<file path="config.mk">
export PLATFORM = ihp-sg13g2
export DESIGN_NAME = fifo_traffic_gen
export DESIGN_NICKNAME = d
export VERILOG_FILES = /design/src/rtl/fifo_tg_pkg.sv /design/src/rtl/fifo_tg_checker.sv /design/src/rtl/fifo_traffic_gen.sv
export SDC_FILE = /design/constraint.sdc
export NUM_CORES = 1
export LEC_CHECK = 0
export BUFFER_PORTS_ARGS = -buffer_cell sg13g2_buf_2
export CORE_UTILIZATION = 46
export CTS_CLUSTER_SIZE = 6
export DETAILED_ROUTE_END_ITERATION = 8
export MAX_ROUTING_LAYER = Metal4
export PLACE_DENSITY = 0.69
export SETUP_SLACK_MARGIN = 0.5
export SLEW_MARGIN = 5
export SYNTH_ARGS = -nofsm -noshare
export SYNTH_HDL_FRONTEND = slang
export SYNTH_SLANG_ARGS = --single-unit
</file>
<file path="constraint.sdc">
create_clock -name clk -period 1.4 [get_ports clk]
set_input_delay 0.28 -clock clk [delete_from_list [all_inputs] [get_ports clk]]
set_output_delay 0.28 -clock clk [all_outputs]
set_load 0.03 [all_outputs]
</file>
<file path="src/rtl/fifo_tg_pkg.sv">
// Shared definitions for the FIFO traffic generator: default widths and the
// controller state encoding.
package fifo_tg_pkg;

    localparam int DEF_DATA_W = 8;
    localparam int DEF_LEN_W  = 8;
    localparam int DEF_GAP_W  = 8;
    localparam int DEF_ERR_W  = 16;

    typedef enum logic [2:0] {
        ST_IDLE  = 3'd0,
        ST_WRITE = 3'd1,
        ST_GAP   = 3'd2,
        ST_READ  = 3'd3,
        ST_DRAIN = 3'd4,
        ST_DONE  = 3'd5
    } state_t;

endpackage

</file>
<file path="src/rtl/fifo_tg_checker.sv">
// Read-back checker: tracks the expected word, compares each returned FIFO
// word one cycle after its read strobe, and keeps a saturating mismatch count
// plus the expected value of the first mismatch of the run.
module fifo_tg_checker
    import fifo_tg_pkg::*;
#(
    parameter int DATA_W = DEF_DATA_W,
    parameter int ERR_W  = DEF_ERR_W
) (
    input  logic              clk,
    input  logic              rst,
    input  logic              clr,
    input  logic              load,
    input  logic [DATA_W-1:0] load_value,
    input  logic              rd_en,
    input  logic [DATA_W-1:0] rd_data,
    output logic [ERR_W-1:0]  err_count,
    output logic [DATA_W-1:0] first_err
);

    localparam logic [ERR_W-1:0] ERR_MAX = '1;

    logic              rd_v_q, rd_v_d;
    logic [DATA_W-1:0] exp_q, exp_d;
    logic [ERR_W-1:0]  err_q, err_d;
    logic [DATA_W-1:0] first_q, first_d;

    assign err_count = err_q;
    assign first_err = first_q;

    // Next-state: compare on rd_v, then apply pass load and run clear on top.
    always_comb begin
        rd_v_d  = rd_en;
        exp_d   = exp_q;
        err_d   = err_q;
        first_d = first_q;
        if (rd_v_q) begin
            exp_d = exp_q + 1'b1;
            if (rd_data != exp_q) begin
                if (err_q != ERR_MAX) err_d = err_q + 1'b1;
                if (err_q == '0) first_d = exp_q;
            end
        end
        if (load) exp_d = load_value;
        if (clr) begin
            err_d   = '0;
            first_d = '0;
        end
    end

    // Checker registers; reset clears everything including the data path.
    always_ff @(posedge clk) begin
        if (rst) begin
            rd_v_q  <= 1'b0;
            exp_q   <= '0;
            err_q   <= '0;
            first_q <= '0;
        end else begin
            rd_v_q  <= rd_v_d;
            exp_q   <= exp_d;
            err_q   <= err_d;
            first_q <= first_d;
        end
    end

endmodule

</file>
<file path="src/rtl/fifo_traffic_gen.sv">
// FIFO exerciser: writes a burst of incrementing words, idles for a gap,
// reads the burst back and hands every returned word to the checker.
// Looped runs continue the pattern across passes until stop is seen in DONE.
module fifo_traffic_gen
    import fifo_tg_pkg::*;
#(
    parameter int DATA_W = DEF_DATA_W,
    parameter int LEN_W  = DEF_LEN_W,
    parameter int GAP_W  = DEF_GAP_W,
    parameter int ERR_W  = DEF_ERR_W
) (
    input  logic              clk,
    input  logic              rst,
    input  logic              start,
    input  logic              loop_mode,
    input  logic              stop,
    input  logic [LEN_W-1:0]  burst_len,
    input  logic [GAP_W-1:0]  gap_cycles,
    input  logic [DATA_W-1:0] seed,
    output logic              fifo_wr_en,
    output logic [DATA_W-1:0] fifo_wr_data,
    input  logic              fifo_full,
    output logic              fifo_rd_en,
    input  logic [DATA_W-1:0] fifo_rd_data,
    input  logic              fifo_empty,
    output logic              busy,
    output logic              pass_done,
    output logic [ERR_W-1:0]  err_count,
    output logic [DATA_W-1:0] first_err
);

    state_t            state_q, state_d;
    logic [DATA_W-1:0] wr_word_q, wr_word_d;
    logic [LEN_W-1:0]  wr_cnt_q, wr_cnt_d;
    logic [LEN_W-1:0]  rd_cnt_q, rd_cnt_d;
    logic [LEN_W-1:0]  len_q, len_d;
    logic [GAP_W-1:0]  gap_cnt_q, gap_cnt_d;
    logic [GAP_W-1:0]  gap_q, gap_d;
    logic              loop_q, loop_d;
    logic              start_go, next_pass, chk_load;
    logic [DATA_W-1:0] chk_load_value;

    // Strobes are gated by the FIFO flags combinationally so a full or empty
    // FIFO is never written or read, even on the cycle the flag rises.
    assign fifo_wr_en     = (state_q == ST_WRITE) && !fifo_full;
    assign fifo_rd_en     = (state_q == ST_READ) && !fifo_empty;
    assign fifo_wr_data   = wr_word_q;
    assign busy           = (state_q != ST_IDLE);
    assign pass_done      = (state_q == ST_DONE);
    assign start_go       = (state_q == ST_IDLE) && start;
    assign next_pass      = (state_q == ST_DONE) && loop_q && !stop;
    // The checker's expected word restarts at seed on a new run and at the
    // current write word for each following pass of a looped run.
    assign chk_load       = start_go || next_pass;
    assign chk_load_value = start_go ? seed : wr_word_q;

    // Controller next-state and counter updates.
    always_comb begin
        state_d   = state_q;
        wr_word_d = wr_word_q;
        wr_cnt_d  = wr_cnt_q;
        rd_cnt_d  = rd_cnt_q;
        len_d     = len_q;
        gap_cnt_d = gap_cnt_q;
        gap_d     = gap_q;
        loop_d    = loop_q;
        case (state_q)
            ST_IDLE: begin
                if (start) begin
                    state_d   = ST_WRITE;
                    wr_word_d = seed;
                    wr_cnt_d  = '0;
                    rd_cnt_d  = '0;
                    gap_cnt_d = '0;
                    len_d     = (burst_len == '0) ? LEN_W'(1) : burst_len;
                    gap_d     = gap_cycles;
                    loop_d    = loop_mode;
                end
            end
            ST_WRITE: begin
                if (fifo_wr_en) begin
                    wr_word_d = wr_word_q + 1'b1;
                    if (wr_cnt_q == len_q - 1'b1) begin
                        wr_cnt_d  = '0;
                        gap_cnt_d = '0;
                        state_d   = (gap_q == '0) ? ST_READ : ST_GAP;
                    end else begin
                        wr_cnt_d = wr_cnt_q + 1'b1;
                    end
                end
            end
            ST_GAP: begin
                if (gap_cnt_q == gap_q - 1'b1) begin
                    gap_cnt_d = '0;
                    state_d   = ST_READ;
                end else begin
                    gap_cnt_d = gap_cnt_q + 1'b1;
                end
            end
            ST_READ: begin
                if (fifo_rd_en) begin
                    if (rd_cnt_q == len_q - 1'b1) begin
                        rd_cnt_d = '0;
                        state_d  = ST_DRAIN;
                    end else begin
                        rd_cnt_d = rd_cnt_q + 1'b1;
                    end
                end
            end
            // The last read's data is compared by the checker during DRAIN.
            ST_DRAIN: state_d = ST_DONE;
            ST_DONE:  state_d = (loop_q && !stop) ? ST_WRITE : ST_IDLE;
            default:  state_d = ST_IDLE;
        endcase
    end

    // Controller registers; reset aborts any pass immediately.
    always_ff @(posedge clk) begin
        if (rst) begin
            state_q   <= ST_IDLE;
            wr_word_q <= '0;
            wr_cnt_q  <= '0;
            rd_cnt_q  <= '0;
            len_q     <= '0;
            gap_cnt_q <= '0;
            gap_q     <= '0;
            loop_q    <= 1'b0;
        end else begin
            state_q   <= state_d;
            wr_word_q <= wr_word_d;
            wr_cnt_q  <= wr_cnt_d;
            rd_cnt_q  <= rd_cnt_d;
            len_q     <= len_d;
            gap_cnt_q <= gap_cnt_d;
            gap_q     <= gap_d;
            loop_q    <= loop_d;
        end
    end

    fifo_tg_checker #(
        .DATA_W (DATA_W),
        .ERR_W  (ERR_W)
    ) u_checker (
        .clk        (clk),
        .rst        (rst),
        .clr        (start_go),
        .load       (chk_load),
        .load_value (chk_load_value),
        .rd_en      (fifo_rd_en),
        .rd_data    (fifo_rd_data),
        .err_count  (err_count),
        .first_err  (first_err)
    );

endmodule

</file>
# == Yosys cells after proc, flatten, opt, wreduce, memory -nomap -nowiden ==
# Index checks and enable logic that the tools add are counted.
# totals
latch_bits,0
word_cells,90
register_bits,85
mem_bits_ro,0
ramBits,0
output_inout_bits,36
n_memories,0
# op_classes
eq_ne,16
magnitude_cmp,0
div,0
mul,0
add_sub_neg,8
mux,27
reduce_logical,27
bitwise_logic,0
shifts,0
# ops
cell,n
2-to-1 mux 8 bit,14
case mux 8 bit (2 select lines),3
"adder 8 x 1 -> 8 bit, second input constant",5
equality test 8 bit,3
case mux 8 bit (3 select lines),1
2-to-1 mux 3 bit,6
case mux 3 bit (6 select lines),1
"adder 16 x 1 -> 16 bit, second input constant",1
zero test 16 bit,1
zero test 8 bit,2
"!= test 16 bit, second input constant",1
"subtractor 8 x 1 -> 8 bit, second input constant",2
AND reduction 3 bit,4
!= test 8 bit,1
"equality test 3 x 2 -> 1 bit, second input constant",2
"equality test 3 bit, second input constant",2
logical AND 1 bit,6
"!= test 2 x 1 -> 1 bit, second input constant",3
"!= test 2 bit, second input constant",3
AND reduction 6 bit,1
nonzero test 2 bit,3
nonzero test 3 bit,2
AND reduction 4 bit,1
"equality test 3 x 1 -> 1 bit, second input constant",1
6 further kinds,9

# == Longest topological paths before layout ==
# Gate-level depths: netlist of run 1.
# logic_depth
ltp_word,5
mapped_depth,11

# == Cells and area by module ==
# Synthesis of run 1 repeated with hierarchy kept, for this count alone.
# hier_totals
cells_unflattened,695
hier_area_um2,9964.2
# modules_own_cells
module,instances,seq_area_each_um2,cells_per_inst,area_each_um2
fifo_traffic_gen,1,2547.4,485,6556.8
fifo_tg_checker,1,1616.6,210,3407.4

# == Worst setup path before layout of run 1 ==
# Ideal clock, no wire load.
# synth_timing
kind,register -> register
start,register len_q[0]
end,register wr_cnt_q[7]
t_required_ps,1272
t_arrival_ps,1360
period_less_slack_ps,1488
path_stages_with_launch,11
path_buffers,3
slack_ps,-88
cell_sequence,dfrbpq_1 -> buf_8 -> or4_1 -> buf_4 -> nor2_2 -> mux2_1 -> or4_1 -> a21o_1 -> and2_1 -> buf_4 -> o21ai_1
# synth_between
elab_chain_cells,5
# synth_rtl
element,line_no,text
from (decl),fifo_traffic_gen.sv:36,"logic [LEN_W-1:0] len_q, len_d;"
from (signal assigned),fifo_traffic_gen.sv:133,len_q <= len_d;
subtractor 8 x 1 -> 8 bit,fifo_traffic_gen.sv:83,if (wr_cnt_q == len_q - 1'b1) begin
equality test 8 bit,fifo_traffic_gen.sv:83,
2-to-1 mux 8 bit,fifo_traffic_gen.sv:83,
2-to-1 mux 8 bit,fifo_traffic_gen.sv:81,if (fifo_wr_en) begin
case mux 8 bit (2 select lines),fifo_traffic_gen.sv:67,case (state_q)
to (signal assigned),fifo_traffic_gen.sv:131,wr_cnt_q <= wr_cnt_d;
to (decl),fifo_traffic_gen.sv:34,"logic [LEN_W-1:0] wr_cnt_q, wr_cnt_d;"
# Every way passes these cells. The select of a mux whose other input is x is not followed.
# A chain may end at the register's enable or synchronous reset.

# == Final worst setup path of run 1 ==
# layout_timing
start,register len_q[3]
end,register state_q[1]
# layout_between
elab_chain_cells,4
elab_cells_between_ends,6
# layout_rtl
element,line_no,text
subtractor 8 x 1 -> 8 bit (*),"fifo_traffic_gen.sv:83, fifo_traffic_gen.sv:102",
"equality test 8 bit, on equally long branches","fifo_traffic_gen.sv:102, fifo_traffic_gen.sv:83",
!= test 2 x 1 -> 1 bit (no source line),-,
AND reduction 6 bit (no source line) (*),-,
to (signal assigned),fifo_traffic_gen.sv:129,state_q <= state_d;
to (decl),fifo_traffic_gen.sv:32,"state_t state_q, state_d;"
# Mark *: on every way between the ends. The rest lies on a longest branch, timed or not.

==> report_table.html, run 1 <==
<table>
<tr><th>Metric</th><th>Value</th></tr>
<tr><th colspan="2">Timing</th></tr>
<tr><td>Setup repair after global routing missed its margin</td><td>true</td></tr>
<tr><td>Post-route setup slack</td><td>-0.0804 ns</td></tr>
<tr><td>Min cycle time layout</td><td>approximately 1.5 ns</td></tr>
<tr><td>Worst slew margin relative to its limit</td><td>about 90%</td></tr>
<tr><td>Clock tree skew after final layout</td><td>between 0.007 and 0.008 ns</td></tr>
<tr><td>Fin crit share</td><td>106%</td></tr>
<tr><td>Worst hold margin</td><td>about 0.15 ns</td></tr>
<tr><td>Worst Tran Pin Value</td><td>between 0.2 and 0.25 ns</td></tr>
<tr><td>Top achievable clock speed</td><td>between 600 and 700 MHz</td></tr>
<tr><td>Final hold violation count</td><td>0</td></tr>
<tr><td>Count of final max-slew check failures</td><td>0</td></tr>
<tr><td>Max-fanout violation count</td><td>1</td></tr>
<tr><td>Final setup fails</td><td>17</td></tr>
<tr><th colspan="2">Yosys</th></tr>
<tr><td>Number of synthesis warnings</td><td>1</td></tr>
<tr><td>Mapped Area</td><td>slightly below 0.01 mm²</td></tr>
<tr><td>Part of the Yosys area used for sequential elements</td><td>a little over two fifths</td></tr>
<tr><td>Post-Synthesis Mean Instance Area</td><td>about 15 µm²</td></tr>
<tr><td>Gate count after technology mapping</td><td>654</td></tr>
<tr><td>Distinct cells, synth</td><td>36</td></tr>
<tr><td>Yosys reg bits</td><td>85</td></tr>
<tr><th colspan="2">Global routing</th></tr>
<tr><td>Number of global-route vias before repair</td><td>about 5600</td></tr>
<tr><td>First-pass GRT wire length</td><td>about 38000 µm</td></tr>
<tr><td>Aggregate global-route resource usage</td><td>between 10% and 20%</td></tr>
<tr><td>Final global-route overflow total</td><td>0</td></tr>
<tr><td>Number of antenna violations at the first check in global routing</td><td>0</td></tr>
<tr><td>Maximum number of pins on one net before global-route repair</td><td>17</td></tr>
<tr><th colspan="2">Route</th></tr>
<tr><td>Wire length per cell</td><td>27.6 µm</td></tr>
<tr><td>Routed Metal2 length</td><td>~15000 µm</td></tr>
<tr><td>DR vias</td><td>roughly 5800</td></tr>
<tr><td>DRC Markers</td><td>0</td></tr>
<tr><td>Detail Route Antenna Nets</td><td>0</td></tr>
<tr><td>Number of iterations in the first detailed-routing pass</td><td>4</td></tr>
<tr><td>Wire length on Metal4</td><td>just under 2000 µm</td></tr>
<tr><td>Detail Route Metal3 WL</td><td>around 9700 µm</td></tr>
<tr><td>Routed WL</td><td>around 26000 µm</td></tr>
<tr><td>DRT iter0 DRCs</td><td>517</td></tr>
<tr><td>Per-cell via count in the routed design</td><td>a little over 6</td></tr>
<tr><th colspan="2">Die</th></tr>
<tr><td>Num tapcells</td><td>0</td></tr>
<tr><td>Floorplan die area</td><td>about 0.032 mm²</td></tr>
<tr><td>Total core area</td><td>roughly 0.021 mm²</td></tr>
<tr><td>Initial standard-cell utilization of the core</td><td>between 40% and 50%</td></tr>
<tr><td>Std-Cell Rows</td><td>38</td></tr>
<tr><td>I/O pin total</td><td>75</td></tr>
<tr><td>Floorplan die width</td><td>roughly 180 µm</td></tr>
<tr><td>Die Y-Extent</td><td>180 µm</td></tr>
<tr><th colspan="2">CTS</th></tr>
<tr><td>Clock latency of the later-clocked register in the worst-skew pair</td><td>about 0.3 ns</td></tr>
<tr><td>Number of levels the H-tree was split into</td><td>4</td></tr>
<tr><td>Count of clock tree sinks</td><td>85</td></tr>
<tr><td>Clock tree from TritonCTS</td><td>done</td></tr>
<tr><td>Total of hold buffers inserted after clock tree synthesis</td><td>0</td></tr>
<tr><td>Total clock buffers created by CTS</td><td>17</td></tr>
<tr><td>Clock slew at the register clock pins of the worst setup and hold paths</td><td>0.03 ns</td></tr>
<tr><td>Master cell of the clock root buffer</td><td>buf_8</td></tr>
<tr><td>Maximum clock insertion buffer count</td><td>2</td></tr>
<tr><th colspan="2">Critical path</th></tr>
<tr><td>Largest fanout of any net on the critical path</td><td>3</td></tr>
<tr><td>Required @ worst endpoint</td><td>~1.6 ns</td></tr>
<tr><td>Critical Setup Path Class</td><td>register to register</td></tr>
<tr><td>Buffering stage count on the worst path with inverters included</td><td>5</td></tr>
<tr><td>Worst endpoint data arrival time</td><td>around 1.7 ns</td></tr>
<tr><td>Max stage delay cell, worst path</td><td>or4_1</td></tr>
<tr><td>Worst-path cell chain</td><td>or4_1, nor2_2, buf_2, buf_1, and3_1, or4_1, buf_1, buf_2, buf_1, nand3_1, a21oi_1, nand2b_1</td></tr>
<tr><td>Maximum single-stage delay on the critical path</td><td>~0.25 ns</td></tr>
<tr><td>Delay-heaviest family, CP</td><td>simple AND/OR/NAND/NOR gates</td></tr>
<tr><td>Kind of launch point of the worst setup path</td><td>register</td></tr>
<tr><td>Most frequent CP cell</td><td>buf_1</td></tr>
<tr><td>Nature of the critical path endpoint</td><td>register</td></tr>
<tr><th colspan="2">Hold path</th></tr>
<tr><td>Class of the most critical hold timing path</td><td>input pin to register</td></tr>
<tr><th colspan="2">Placed design</th></tr>
<tr><td>Number of placed cells counting well taps</td><td>about 840</td></tr>
<tr><td>Number of buffers inserted by port buffering</td><td>74</td></tr>
<tr><td>Final GP Congestion</td><td>0.671</td></tr>
<tr><td>Placed wire-length estimate</td><td>between 15000 and 20000 µm</td></tr>
<tr><th colspan="2">Cells and area</th></tr>
<tr><td>Diodes inserted</td><td>0</td></tr>
<tr><td>Fill cell instance count of the final layout</td><td>roughly 850</td></tr>
<tr><td>Share of final-layout standard cells stronger than drive strength 1</td><td>35.1%</td></tr>
<tr><td>Area overhead of the layout relative to synthesis</td><td>54.0%</td></tr>
<tr><td>Number of nets in the layout</td><td>984</td></tr>
<tr><td>Most frequent standard cell in the layout excluding fill and tap cells</td><td>buf_1</td></tr>
<tr><td>Most used cells in the layout excluding fill and tap cells</td><td>100 x buf_1, 85 x tiehi, 65 x buf_2, 58 x buf_8, 47 x nand2_1</td></tr>
<tr><td>Fin cells</td><td>958</td></tr>
<tr><th colspan="2">Run status</th></tr>
<tr><td>Status</td><td>finished with violations</td></tr>
<tr><td>Failing checks</td><td>fanout limit, setup timing</td></tr>
<tr><th colspan="2">Power</th></tr>
<tr><td>Worst-case vdd ir drop</td><td>21400 µV</td></tr>
<tr><td>Tot Pwr</td><td>~7.4 mW</td></tr>
<tr><td>Ratio of total power to cell area</td><td>about 500 mW/mm²</td></tr>
<tr><td>Reported leakage power</td><td>525 nW</td></tr>
<tr><th colspan="2">Job</th></tr>
<tr><td>Max-cap violation count</td><td>0</td></tr>
</table>
-- repair_timing --
| item | CTS | global route |
|---|---|---|
| endpoints found under the setup margin | 121 | 115 |
| hold endpoints to repair | 0 | 0 |
| setup buffers | 57 | 31 |
| pin swaps | 85 | 44 |
| gates resized for setup | 278 | 34 |
| cloned | 0 | 0 |
-- metrics by stage --
step	utilization (%)	setup TNS, ns	instance area [µm²]	setup WS (ns)
finish	71.9	-0.593	14900	-0.0804
global route	71.9	-3.45	14900	-0.186
CTS	69.8	-0.258	14500	-0.0608
detailed placement	54.5	-2.92	11300	-0.103
global placement	54.5	-1.54	11300	-0.0662
floorplan	-	-0.964	10700	-0.0880
-- layer usage --
| layer | vias to the layer above | part of all wire (%) | track usage (%) |
|---|---|---|---|
| Metal5 | - | 0 | - |
| Metal1 | 2794 | - | - |
| Metal2 | 2739 | 56 | 27.7 |
| Metal4 | 0 | 7.3 | 0.302 |
| Metal3 | 291 | 37 | 13.7 |
-- flip-flops by register name (all words and copies together), names as in the netlist, 3 cells and up --
signal / count
gap_cnt_q: 8
gap_q: 8
u_checker.first_err: 8
u_checker.exp_q: 8
u_checker.err_count: 16
wr_cnt_q: 8
fifo_wr_data: 8
len_q: 8
state_q: 3
rd_cnt_q: 8
-- worst reg2reg max path, stage delays in order, from the launching register on --
cell	delay [ns]
dfrbpq_2	0.18
or4_1	0.25
nor2_2	0.08
buf_2	0.10
buf_1	0.07
and3_1	0.11
or4_1	0.10
buf_1	0.07
buf_2	0.07
buf_1	0.07
nand3_1	0.09
a21oi_1	0.10
nand2b_1	0.08
-- cell families (layout without fill, tap and decap cells) --
kind of cell              count (synthesis)  after routing  share of synthesized area (%)
buffers and inverters                    74            294                           6.10
muxes                                     4              4                          0.749
AOI/OAI and AO/OA                       134            134                           13.8
other                                     1             85                         0.0749
xor gates and xnor gates                 61             61                           9.14
and+or+nand+nor                         295            295                           27.2
DFF                                      85             85                           43.0
-- area by class of cell --
type                            count  area [µm²]  area share (%)
Clock buffer                       21         778            5.22
Timing Repair Buffer              242        3690            24.7
Tie cell                           85         617            4.13
Inverter                           20         109           0.729
Multi-Input combinational cell    494        5440            36.4
Sequential cell                    85        4230            28.4
Clock inverter                     11        59.9           0.401
-- worst paths after layout --
| path | from | endpoint | slack, ns | depth (start not counted) |
|---|---|---|---|---|
| worst max register to register | len_q[3]$_SDFFE_PP0P_ | state_q[1]$_SDFFE_PP0P_ | -0.08 | 12 |
| worst max-delay path | len_q[3]$_SDFFE_PP0P_ | state_q[1]$_SDFFE_PP0P_ | -0.08 | 12 |
| worst min register to register | loop_q$_SDFFE_PP0P_ | loop_q$_SDFFE_PP0P_ | 0.33 | 2 |
| worst min-delay path | gap_cycles[1] | gap_q[1]$_SDFFE_PP0P_ | 0.15 | 3 |
-- synthesized netlist by cell type --
library cell | number | area, µm²
nand2_1 | 88 | 639
dfrbpq_1 | 85 | 4160
a21oi_1 | 60 | 544
nor2_1 | 59 | 428
o21ai_1 | 45 | 408
buf_1 | 37 | 269
xor2_1 | 32 | 464
xnor2_1 | 29 | 421
nand3_1 | 24 | 218
inv_1 | 20 | 109
nor3_1 | 17 | 154
nor2b_1 | 16 | 145
nor4_1 | 13 | 142
and2_1 | 12 | 109
nand2b_1 | 12 | 109
a21o_1 | 11 | 140
a221oi_1 | 11 | 160
buf_2 | 11 | 99.8
nand4_1 | 10 | 109
or2_1 | 10 | 90.7
nor3_2 | 7 | 114
nand3b_1 | 6 | 76.2
a22oi_1 | 5 | 54.2
and3_1 | 5 | 63.5
and4_1 | 4 | 58.1
mux2_1 | 4 | 72.6
or4_1 | 4 | 58.1
buf_4 | 3 | 43.5
buf_8 | 3 | 70.8
nor4_2 | 3 | 65.3
a21oi_2 | 2 | 29.0
nor2_2 | 2 | 21.8
nand2_2 | 1 | 10.9
nor2b_2 | 1 | 12.7
or3_1 | 1 | 12.7
tiehi | 1 | 7.26
-- power by group --
part           total (mW)  internal [mW]  switching, mW
Clock                2.63           1.77          0.862
Combinational        1.28          0.656          0.625
Sequential           3.51           3.43         0.0775
Total                7.42           5.86           1.56
No activity file was read; power rests on OpenSTA's default activity.
==> run 2, diff against run 1 <==
- CORE_UTILIZATION: 46 -> 30
- PLACE_DENSITY: 0.69 -> default
- SLEW_MARGIN: 5 -> default
==> report_table.html, run 2 (synthesized netlist as in run 1, its figures left out) <==
<table>
<tr><th>Metric</th><th>Value</th></tr>
<tr><th colspan="2">Route</th></tr>
<tr><td>Per-cell via count in the routed design</td><td>5.46 (-10%)</td></tr>
<tr><td>Wire length on Metal4</td><td>648 µm (-66%)</td></tr>
<tr><td>Number of iterations in the first detailed-routing pass</td><td>4 (unchanged)</td></tr>
<tr><td>Detail Route Antenna Nets</td><td>0 (unchanged)</td></tr>
<tr><td>Wire length per cell</td><td>23.6 µm (-14%)</td></tr>
<tr><td>Routed WL</td><td>22700 µm (-14%)</td></tr>
<tr><td>Detail Route Metal3 WL</td><td>9470 µm (-2.8%)</td></tr>
<tr><td>DRT iter0 DRCs</td><td>261 (-50%)</td></tr>
<tr><td>DRC Markers</td><td>0 (unchanged)</td></tr>
<tr><td>DR vias</td><td>5273 (-9.5%)</td></tr>
<tr><td>Routed Metal2 length</td><td>12600 µm (-14%)</td></tr>
<tr><th colspan="2">Power</th></tr>
<tr><td>Ratio of total power to cell area</td><td>493 mW/mm² (-0.90%)</td></tr>
<tr><td>Reported leakage power</td><td>1190 nW (+130%)</td></tr>
<tr><td>Worst-case vdd ir drop</td><td>6640 µV (-69%)</td></tr>
<tr><th colspan="2">CTS</th></tr>
<tr><td>Master cell of the clock root buffer</td><td>buf_8</td></tr>
<tr><td>Number of levels the H-tree was split into</td><td>4 (unchanged)</td></tr>
<tr><td>Total of hold buffers inserted after clock tree synthesis</td><td>0 (unchanged)</td></tr>
<tr><td>Clock latency of the later-clocked register in the worst-skew pair</td><td>0.30 ns (about the same)</td></tr>
<tr><td>Clock tree from TritonCTS</td><td>done</td></tr>
<tr><td>Total clock buffers created by CTS</td><td>17 (unchanged)</td></tr>
<tr><td>Clock slew at the register clock pins of the worst setup and hold paths</td><td>0.03 ns (about the same)</td></tr>
<tr><td>Maximum clock insertion buffer count</td><td>2 (unchanged)</td></tr>
<tr><td>Count of clock tree sinks</td><td>85 (unchanged)</td></tr>
<tr><th colspan="2">Global routing</th></tr>
<tr><td>Busiest layer in global routing</td><td>Metal2</td></tr>
<tr><td>Metal4 global-route usage</td><td>0% (-0.30 points)</td></tr>
<tr><td>Final global-route overflow total</td><td>0 (unchanged)</td></tr>
<tr><td>Routing usage on Metal2</td><td>16.1% (-12 points)</td></tr>
<tr><td>First-pass GRT wire length</td><td>33800 µm (-11%)</td></tr>
<tr><td>Maximum number of pins on one net before global-route repair</td><td>17 (unchanged)</td></tr>
<tr><td>Metal3 Track Usage GR</td><td>10.2% (-3.5 points)</td></tr>
<tr><td>Number of global-route vias before repair</td><td>5266 (-5.6%)</td></tr>
<tr><td>Number of antenna violations at the first check in global routing</td><td>0 (unchanged)</td></tr>
<tr><td>Aggregate global-route resource usage</td><td>8.89% (-5.0 points)</td></tr>
<tr><th colspan="2">Critical path</th></tr>
<tr><td>Maximum single-stage delay on the critical path</td><td>0.24 ns (about the same)</td></tr>
<tr><td>Delay-heaviest family, CP</td><td>simple AND/OR/NAND/NOR gates</td></tr>
<tr><td>Nature of the critical path endpoint</td><td>register</td></tr>
<tr><td>Buffering stage count on the worst path with inverters included</td><td>1 (-4)</td></tr>
<tr><td>Max stage delay cell, worst path</td><td>or4_1</td></tr>
<tr><td>Largest fanout of any net on the critical path</td><td>7 (+4)</td></tr>
<tr><td>Kind of launch point of the worst setup path</td><td>register</td></tr>
<tr><td>Worst endpoint data arrival time</td><td>1.65 ns (about the same)</td></tr>
<tr><td>Critical Setup Path Class</td><td>register to register</td></tr>
<tr><td>Required @ worst endpoint</td><td>1.58 ns (about the same)</td></tr>
<tr><td>Worst-path cell chain</td><td>or4_1, nor2_2, mux2_1, or4_1, a21o_1, a21oi_2, buf_8, a21o_1</td></tr>
<tr><th colspan="2">Cells and area</th></tr>
<tr><td>Number of nets in the layout</td><td>991 (+0.71%)</td></tr>
<tr><td>Fin cells</td><td>965 (+0.73%)</td></tr>
<tr><td>Most used cells in the layout excluding fill and tap cells</td><td>110 x buf_1, 85 x tiehi, 61 x buf_2, 58 x buf_8, 50 x nand2_1</td></tr>
<tr><td>Number of flip-flops under the largest register name</td><td>16 (unchanged)</td></tr>
<tr><td>Most frequent standard cell in the layout excluding fill and tap cells</td><td>buf_1</td></tr>
<tr><td>Diodes inserted</td><td>0 (unchanged)</td></tr>
<tr><td>Final Instance Area</td><td>0.0150 mm² (+0.66%)</td></tr>
<tr><td>Share of final-layout standard cells stronger than drive strength 1</td><td>34.1% (-0.98 points)</td></tr>
<tr><td>Final Util</td><td>47.2% (-25 points)</td></tr>
<tr><td>Area overhead of the layout relative to synthesis</td><td>55.0%</td></tr>
<tr><th colspan="2">Timing</th></tr>
<tr><td>Clock tree skew after final layout</td><td>0.00453 ns (-0.00268 ns)</td></tr>
<tr><td>Count of final max-slew check failures</td><td>0 (unchanged)</td></tr>
<tr><td>Worst hold margin</td><td>0.120 ns (-0.0347 ns)</td></tr>
<tr><td>Worst Tran Pin Value</td><td>0.263 ns (+0.0208 ns)</td></tr>
<tr><td>Post-route setup slack</td><td>-0.0694 ns (+0.0110 ns)</td></tr>
<tr><td>Min cycle time layout</td><td>1.47 ns (-0.0110 ns)</td></tr>
<tr><td>Setup repair after global routing missed its margin</td><td>true</td></tr>
<tr><td>Max-fanout violation count</td><td>1 (unchanged)</td></tr>
<tr><td>Top achievable clock speed</td><td>681 MHz (+0.75%)</td></tr>
<tr><td>Final setup fails</td><td>25 (+8)</td></tr>
<tr><td>Setup TNS</td><td>-0.873 ns (-0.280 ns)</td></tr>
<tr><td>Worst slew margin relative to its limit</td><td>89.5% (-0.83 points)</td></tr>
<tr><td>Final hold violation count</td><td>0 (unchanged)</td></tr>
<tr><td>Fin crit share</td><td>105% (-0.79 points)</td></tr>
<tr><th colspan="2">Die</th></tr>
<tr><td>Std-Cell Rows</td><td>47 (+24%)</td></tr>
<tr><td>Total core area</td><td>0.0318 mm² (+53%)</td></tr>
<tr><td>Floorplan die width</td><td>215 µm (+19%)</td></tr>
<tr><td>Die Y-Extent</td><td>215 µm (+19%)</td></tr>
<tr><td>I/O pin total</td><td>75 (unchanged)</td></tr>
<tr><td>Floorplan die area</td><td>0.0461 mm² (+42%)</td></tr>
<tr><td>Initial standard-cell utilization of the core</td><td>30.5% (-16 points)</td></tr>
<tr><td>Num tapcells</td><td>0 (unchanged)</td></tr>
<tr><th colspan="2">Run status</th></tr>
<tr><td>Failing checks</td><td>fanout limit, setup timing</td></tr>
<tr><td>Status</td><td>finished with violations</td></tr>
<tr><th colspan="2">Placed design</th></tr>
<tr><td>Placed wire-length estimate</td><td>15600 µm (+3.0%)</td></tr>
<tr><td>Number of buffers inserted by port buffering</td><td>74 (unchanged)</td></tr>
<tr><td>Post-DP Area</td><td>0.0115 mm² (+1.3%)</td></tr>
<tr><td>Final GP Congestion</td><td>0.609 (-9.3%)</td></tr>
<tr><td>Number of placed cells counting well taps</td><td>858 (+2.4%)</td></tr>
<tr><th colspan="2">Job</th></tr>
<tr><td>Max-cap violation count</td><td>0 (unchanged)</td></tr>
<tr><th colspan="2">Hold path</th></tr>
<tr><td>Class of the most critical hold timing path</td><td>input pin to register</td></tr>
</table>
## run 2: changes by cell type in the layout (fill, tap and decap cells not counted), moves of 3 or more
cell / previous run / this run
nand2_2: 42 / 39
buf_1: 100 / 110
buf_2: 65 / 61
nand2_1: 47 / 50
## run 2: final cells by class
type | instances | area, µm²
Clock buffer | 21 | 778
Clock inverter | 11 | 59.9
Fill cell | 1810 | 16800
Inverter | 20 | 109
Multi-Input combinational cell | 494 | 5420
Sequential cell | 85 | 4240
Tie cell | 85 | 617
Timing Repair Buffer | 249 | 3800
## run 2: final timing paths
check	startpoint	to	slack (ns)	cells past startpoint
setup / recovery	len_q[3]$_SDFFE_PP0P_	gap_cnt_q[7]$_SDFFE_PP0P_	-0.07	8
hold / removal	rst	loop_q$_SDFFE_PP0P_	0.12	2
setup reg to reg	len_q[3]$_SDFFE_PP0P_	gap_cnt_q[7]$_SDFFE_PP0P_	-0.07	8
hold reg to reg	loop_q$_SDFFE_PP0P_	loop_q$_SDFFE_PP0P_	0.29	2
## run 2: repair_timing
action	CTS	global route
setup buffers	45	30
resized for setup	256	53
pin swaps	64	51
endpoints found under the setup margin	121	121
## run 2: power breakdown
| group | internal (mW) | switching (mW) |
|---|---|---|
| registers | 3.43 | 0.0764 |
| clock network | 1.77 | 0.840 |
| logic | 0.684 | 0.599 |
| total | 5.89 | 1.51 |
## run 2: worst reg2reg max path: cells and delay by family, from the launching register on
kind	cells	stage delay [ns]
buffers and inverters	1	0.10
AO/OA/AOI/OAI	3	0.34
flip-flops	1	0.18
multiplexers	1	0.17
AND/OR/NAND/NOR	3	0.55
## run 2: metal layers
metal   vias up  share of wire, %
Metal1     2818                 -
Metal2     2341                56
Metal4        0               2.8
Metal5        -                 0
Metal3      114                42
## run 2: per-stage QoR
| stage | setup slack (ns) | power [mW] |
|---|---|---|
| 6_report | -0.0694 | 7.40 |
| 5_1_grt | -0.153 | 7.68 |
| 4_1_cts | -0.0409 | 7.33 |
| 3_5_place_dp | -0.0892 | 4.35 |
| 3_3_place_gp | -0.0410 | 4.34 |
| 2_1_floorplan | -0.0880 | 4.13 |
==> run 3, diff against run 2 <==
- MAX_ROUTING_LAYER: Metal4 -> default
==> report_table.html, run 3 (synthesized netlist as in run 1, its figures left out) <==
<table>
<tr><th>Metric</th><th>Value</th></tr>
<tr><th colspan="2">Run status</th></tr>
<tr><td>Status</td><td>finished with violations</td></tr>
<tr><td>Failing checks</td><td>fanout limit, setup timing</td></tr>
<tr><th colspan="2">Critical path</th></tr>
<tr><td>Largest fanout of any net on the critical path</td><td>7 (unchanged)</td></tr>
<tr><td>Max stage delay cell, worst path</td><td>or4_1</td></tr>
<tr><td>Buffering stage count on the worst path with inverters included</td><td>1 (unchanged)</td></tr>
<tr><td>Nature of the critical path endpoint</td><td>register</td></tr>
<tr><td>Kind of launch point of the worst setup path</td><td>register</td></tr>
<tr><td>Required @ worst endpoint</td><td>1.58 ns (about the same)</td></tr>
<tr><td>Critical Setup Path Class</td><td>register to register</td></tr>
<tr><td>Maximum single-stage delay on the critical path</td><td>0.24 ns (about the same)</td></tr>
<tr><td>Worst endpoint data arrival time</td><td>1.66 ns (about the same)</td></tr>
<tr><td>Worst-path cell chain</td><td>or4_1, nor2_2, mux2_1, or4_1, a21o_1, a21oi_2, buf_8, a21o_1</td></tr>
<tr><td>Delay-heaviest family, CP</td><td>simple AND/OR/NAND/NOR gates</td></tr>
<tr><th colspan="2">Timing</th></tr>
<tr><td>Count of final max-slew check failures</td><td>0 (unchanged)</td></tr>
<tr><td>Worst hold margin</td><td>0.118 ns (-0.00197 ns)</td></tr>
<tr><td>Worst Tran Pin Value</td><td>0.258 ns (-0.00558 ns)</td></tr>
<tr><td>Setup repair after global routing missed its margin</td><td>true</td></tr>
<tr><td>Max-fanout violation count</td><td>1 (unchanged)</td></tr>
<tr><td>Fin crit share</td><td>105% (+0.25 points)</td></tr>
<tr><td>Final hold violation count</td><td>0 (unchanged)</td></tr>
<tr><td>Clock tree skew after final layout</td><td>0.00413 ns (-0.000393 ns)</td></tr>
<tr><td>Final setup fails</td><td>25 (unchanged)</td></tr>
<tr><td>Post-route setup slack</td><td>-0.0729 ns (-0.00352 ns)</td></tr>
<tr><td>Worst slew margin relative to its limit</td><td>89.7% (+0.22 points)</td></tr>
<tr><td>Top achievable clock speed</td><td>679 MHz (-0.24%)</td></tr>
<tr><td>Min cycle time layout</td><td>1.47 ns (+0.00352 ns)</td></tr>
<tr><th colspan="2">Placed design</th></tr>
<tr><td>Placed wire-length estimate</td><td>15600 µm (unchanged)</td></tr>
<tr><td>Worst setup timing slack at the placement stage</td><td>-0.0892 ns (unchanged)</td></tr>
<tr><td>Final GP Congestion</td><td>0.492 (-19%)</td></tr>
<tr><td>Post-DP Area</td><td>0.0115 mm² (unchanged)</td></tr>
<tr><td>Number of buffers inserted by port buffering</td><td>74 (unchanged)</td></tr>
<tr><th colspan="2">Global routing</th></tr>
<tr><td>Final global-route overflow total</td><td>0 (unchanged)</td></tr>
<tr><td>Aggregate global-route resource usage</td><td>6.43% (-2.5 points)</td></tr>
<tr><td>Maximum number of pins on one net before global-route repair</td><td>17 (unchanged)</td></tr>
<tr><td>Number of antenna violations at the first check in global routing</td><td>0 (unchanged)</td></tr>
<tr><td>First-pass GRT wire length</td><td>33700 µm (-0.28%)</td></tr>
<tr><td>Number of global-route vias before repair</td><td>5224 (-0.80%)</td></tr>
<tr><th colspan="2">Cells and area</th></tr>
<tr><td>Most frequent standard cell in the layout excluding fill and tap cells</td><td>buf_1</td></tr>
<tr><td>Most used cells in the layout excluding fill and tap cells</td><td>111 x buf_1, 85 x tiehi, 61 x buf_2, 58 x buf_8, 49 x nand2_1</td></tr>
<tr><td>Area overhead of the layout relative to synthesis</td><td>55.1% (about the same)</td></tr>
<tr><td>Final Instance Area</td><td>0.0150 mm² (about the same)</td></tr>
<tr><td>Share of final-layout standard cells stronger than drive strength 1</td><td>34.2% (+0.068 points)</td></tr>
<tr><td>Number of flip-flops under the largest register name</td><td>16 (unchanged)</td></tr>
<tr><td>Number of nets in the layout</td><td>992 (+0.10%)</td></tr>
<tr><td>Diodes inserted</td><td>0 (unchanged)</td></tr>
<tr><th colspan="2">Route</th></tr>
<tr><td>Detail Route Metal3 WL</td><td>9450 µm (-0.22%)</td></tr>
<tr><td>Number of iterations in the first detailed-routing pass</td><td>5 (+1)</td></tr>
<tr><td>DR vias</td><td>5261 (-0.23%)</td></tr>
<tr><td>DRC Markers</td><td>0 (unchanged)</td></tr>
<tr><td>Detail Route Antenna Nets</td><td>0 (unchanged)</td></tr>
<tr><td>Routed Metal2 length</td><td>12600 µm (-0.17%)</td></tr>
<tr><td>Wire length per cell</td><td>23.6 µm (about the same)</td></tr>
<tr><td>Routed WL</td><td>22800 µm (about the same)</td></tr>
<tr><td>Per-cell via count in the routed design</td><td>5.45 (-0.33%)</td></tr>
<tr><td>Wire length on Metal4</td><td>687 µm (+6.0%)</td></tr>
<tr><td>DRT iter0 DRCs</td><td>221 (-15%)</td></tr>
<tr><th colspan="2">Power</th></tr>
<tr><td>Worst-case vdd ir drop</td><td>6640 µV (about the same)</td></tr>
<tr><td>Ratio of total power to cell area</td><td>492 mW/mm² (about the same)</td></tr>
<tr><td>Tot Pwr</td><td>7.40 mW (about the same)</td></tr>
<tr><td>Reported leakage power</td><td>1190 nW (about the same)</td></tr>
<tr><th colspan="2">CTS</th></tr>
<tr><td>Number of levels the H-tree was split into</td><td>4 (unchanged)</td></tr>
<tr><td>Maximum clock insertion buffer count</td><td>2 (unchanged)</td></tr>
<tr><td>Master cell of the clock root buffer</td><td>buf_8</td></tr>
<tr><td>Total of hold buffers inserted after clock tree synthesis</td><td>0 (unchanged)</td></tr>
<tr><td>Clock latency of the later-clocked register in the worst-skew pair</td><td>0.30 ns (about the same)</td></tr>
<tr><td>Clock slew at the register clock pins of the worst setup and hold paths</td><td>0.03 ns (about the same)</td></tr>
<tr><td>Total clock buffers created by CTS</td><td>17 (unchanged)</td></tr>
<tr><td>Clock tree from TritonCTS</td><td>done</td></tr>
<tr><td>Count of clock tree sinks</td><td>85 (unchanged)</td></tr>
<tr><th colspan="2">Die</th></tr>
<tr><td>I/O pin total</td><td>75 (unchanged)</td></tr>
<tr><td>Num tapcells</td><td>0 (unchanged)</td></tr>
<tr><td>Initial standard-cell utilization of the core</td><td>30.5% (unchanged)</td></tr>
<tr><td>Floorplan die area</td><td>0.0461 mm² (unchanged)</td></tr>
<tr><td>Std-Cell Rows</td><td>47 (unchanged)</td></tr>
<tr><td>Total core area</td><td>0.0318 mm² (unchanged)</td></tr>
<tr><td>Die Y-Extent</td><td>215 µm (unchanged)</td></tr>
<tr><td>Floorplan die width</td><td>215 µm (unchanged)</td></tr>
<tr><th colspan="2">Hold path</th></tr>
<tr><td>Class of the most critical hold timing path</td><td>input pin to register</td></tr>
<tr><th colspan="2">Job</th></tr>
<tr><td>Max-cap violation count</td><td>0 (unchanged)</td></tr>
</table>
run 3: through the flow:
step / setup TNS [ns] / utilization, % / std cells
2_1_floorplan: -0.964 / - / 738
3_3_place_gp: -0.619 / 36.1 / 858
3_5_place_dp: -2.03 / 36.1 / 858
4_1_cts: -0.263 / 44.9 / 935
5_1_grt: -3.02 / 47.3 / 966
6_report: -0.787 / 47.3 / 966
run 3: final cells by class:
cell class	count	area (µm²)
Timing Repair Buffer	250	3810
Clock buffer	21	778
Multi-Input combinational cell	494	5420
Clock inverter	11	59.9
Fill cell	1808	16800
Tie cell	85	617
Inverter	20	109
Sequential cell	85	4240
run 3: where the power goes:
group	switching (mW)	internal, mW
sequential	0.0781	3.44
clock	0.839	1.77
combinational	0.597	0.684
total	1.51	5.89
run 3: per-layer routing:
layer,up-vias,part of all wire (%),GRT usage (%)
Metal1,2818,-,-
Metal5,-,0.022,0
Metal2,2331,55,16.1
Metal4,2,3.0,0
Metal3,110,42,10.2
run 3: final timing paths:
kind | slack [ns] | endpoint | startpoint | depth (start not counted)
worst max-delay path | -0.07 | gap_cnt_q[7]$_SDFFE_PP0P_ | len_q[3]$_SDFFE_PP0P_ | 8
worst min-delay path | 0.12 | loop_q$_SDFFE_PP0P_ | rst | 2
worst max register to register | -0.07 | gap_cnt_q[7]$_SDFFE_PP0P_ | len_q[3]$_SDFFE_PP0P_ | 8
worst min register to register | 0.29 | loop_q$_SDFFE_PP0P_ | loop_q$_SDFFE_PP0P_ | 2
run 3: repair_timing:
| action | 4_1_cts | 5_1_grt |
|---|---|---|
| resized for setup | 256 | 54 |
| cloned | 0 | 0 |
| setup buffers | 45 | 31 |
| setup endpoints to repair | 121 | 121 |
| pin swaps | 64 | 49 |
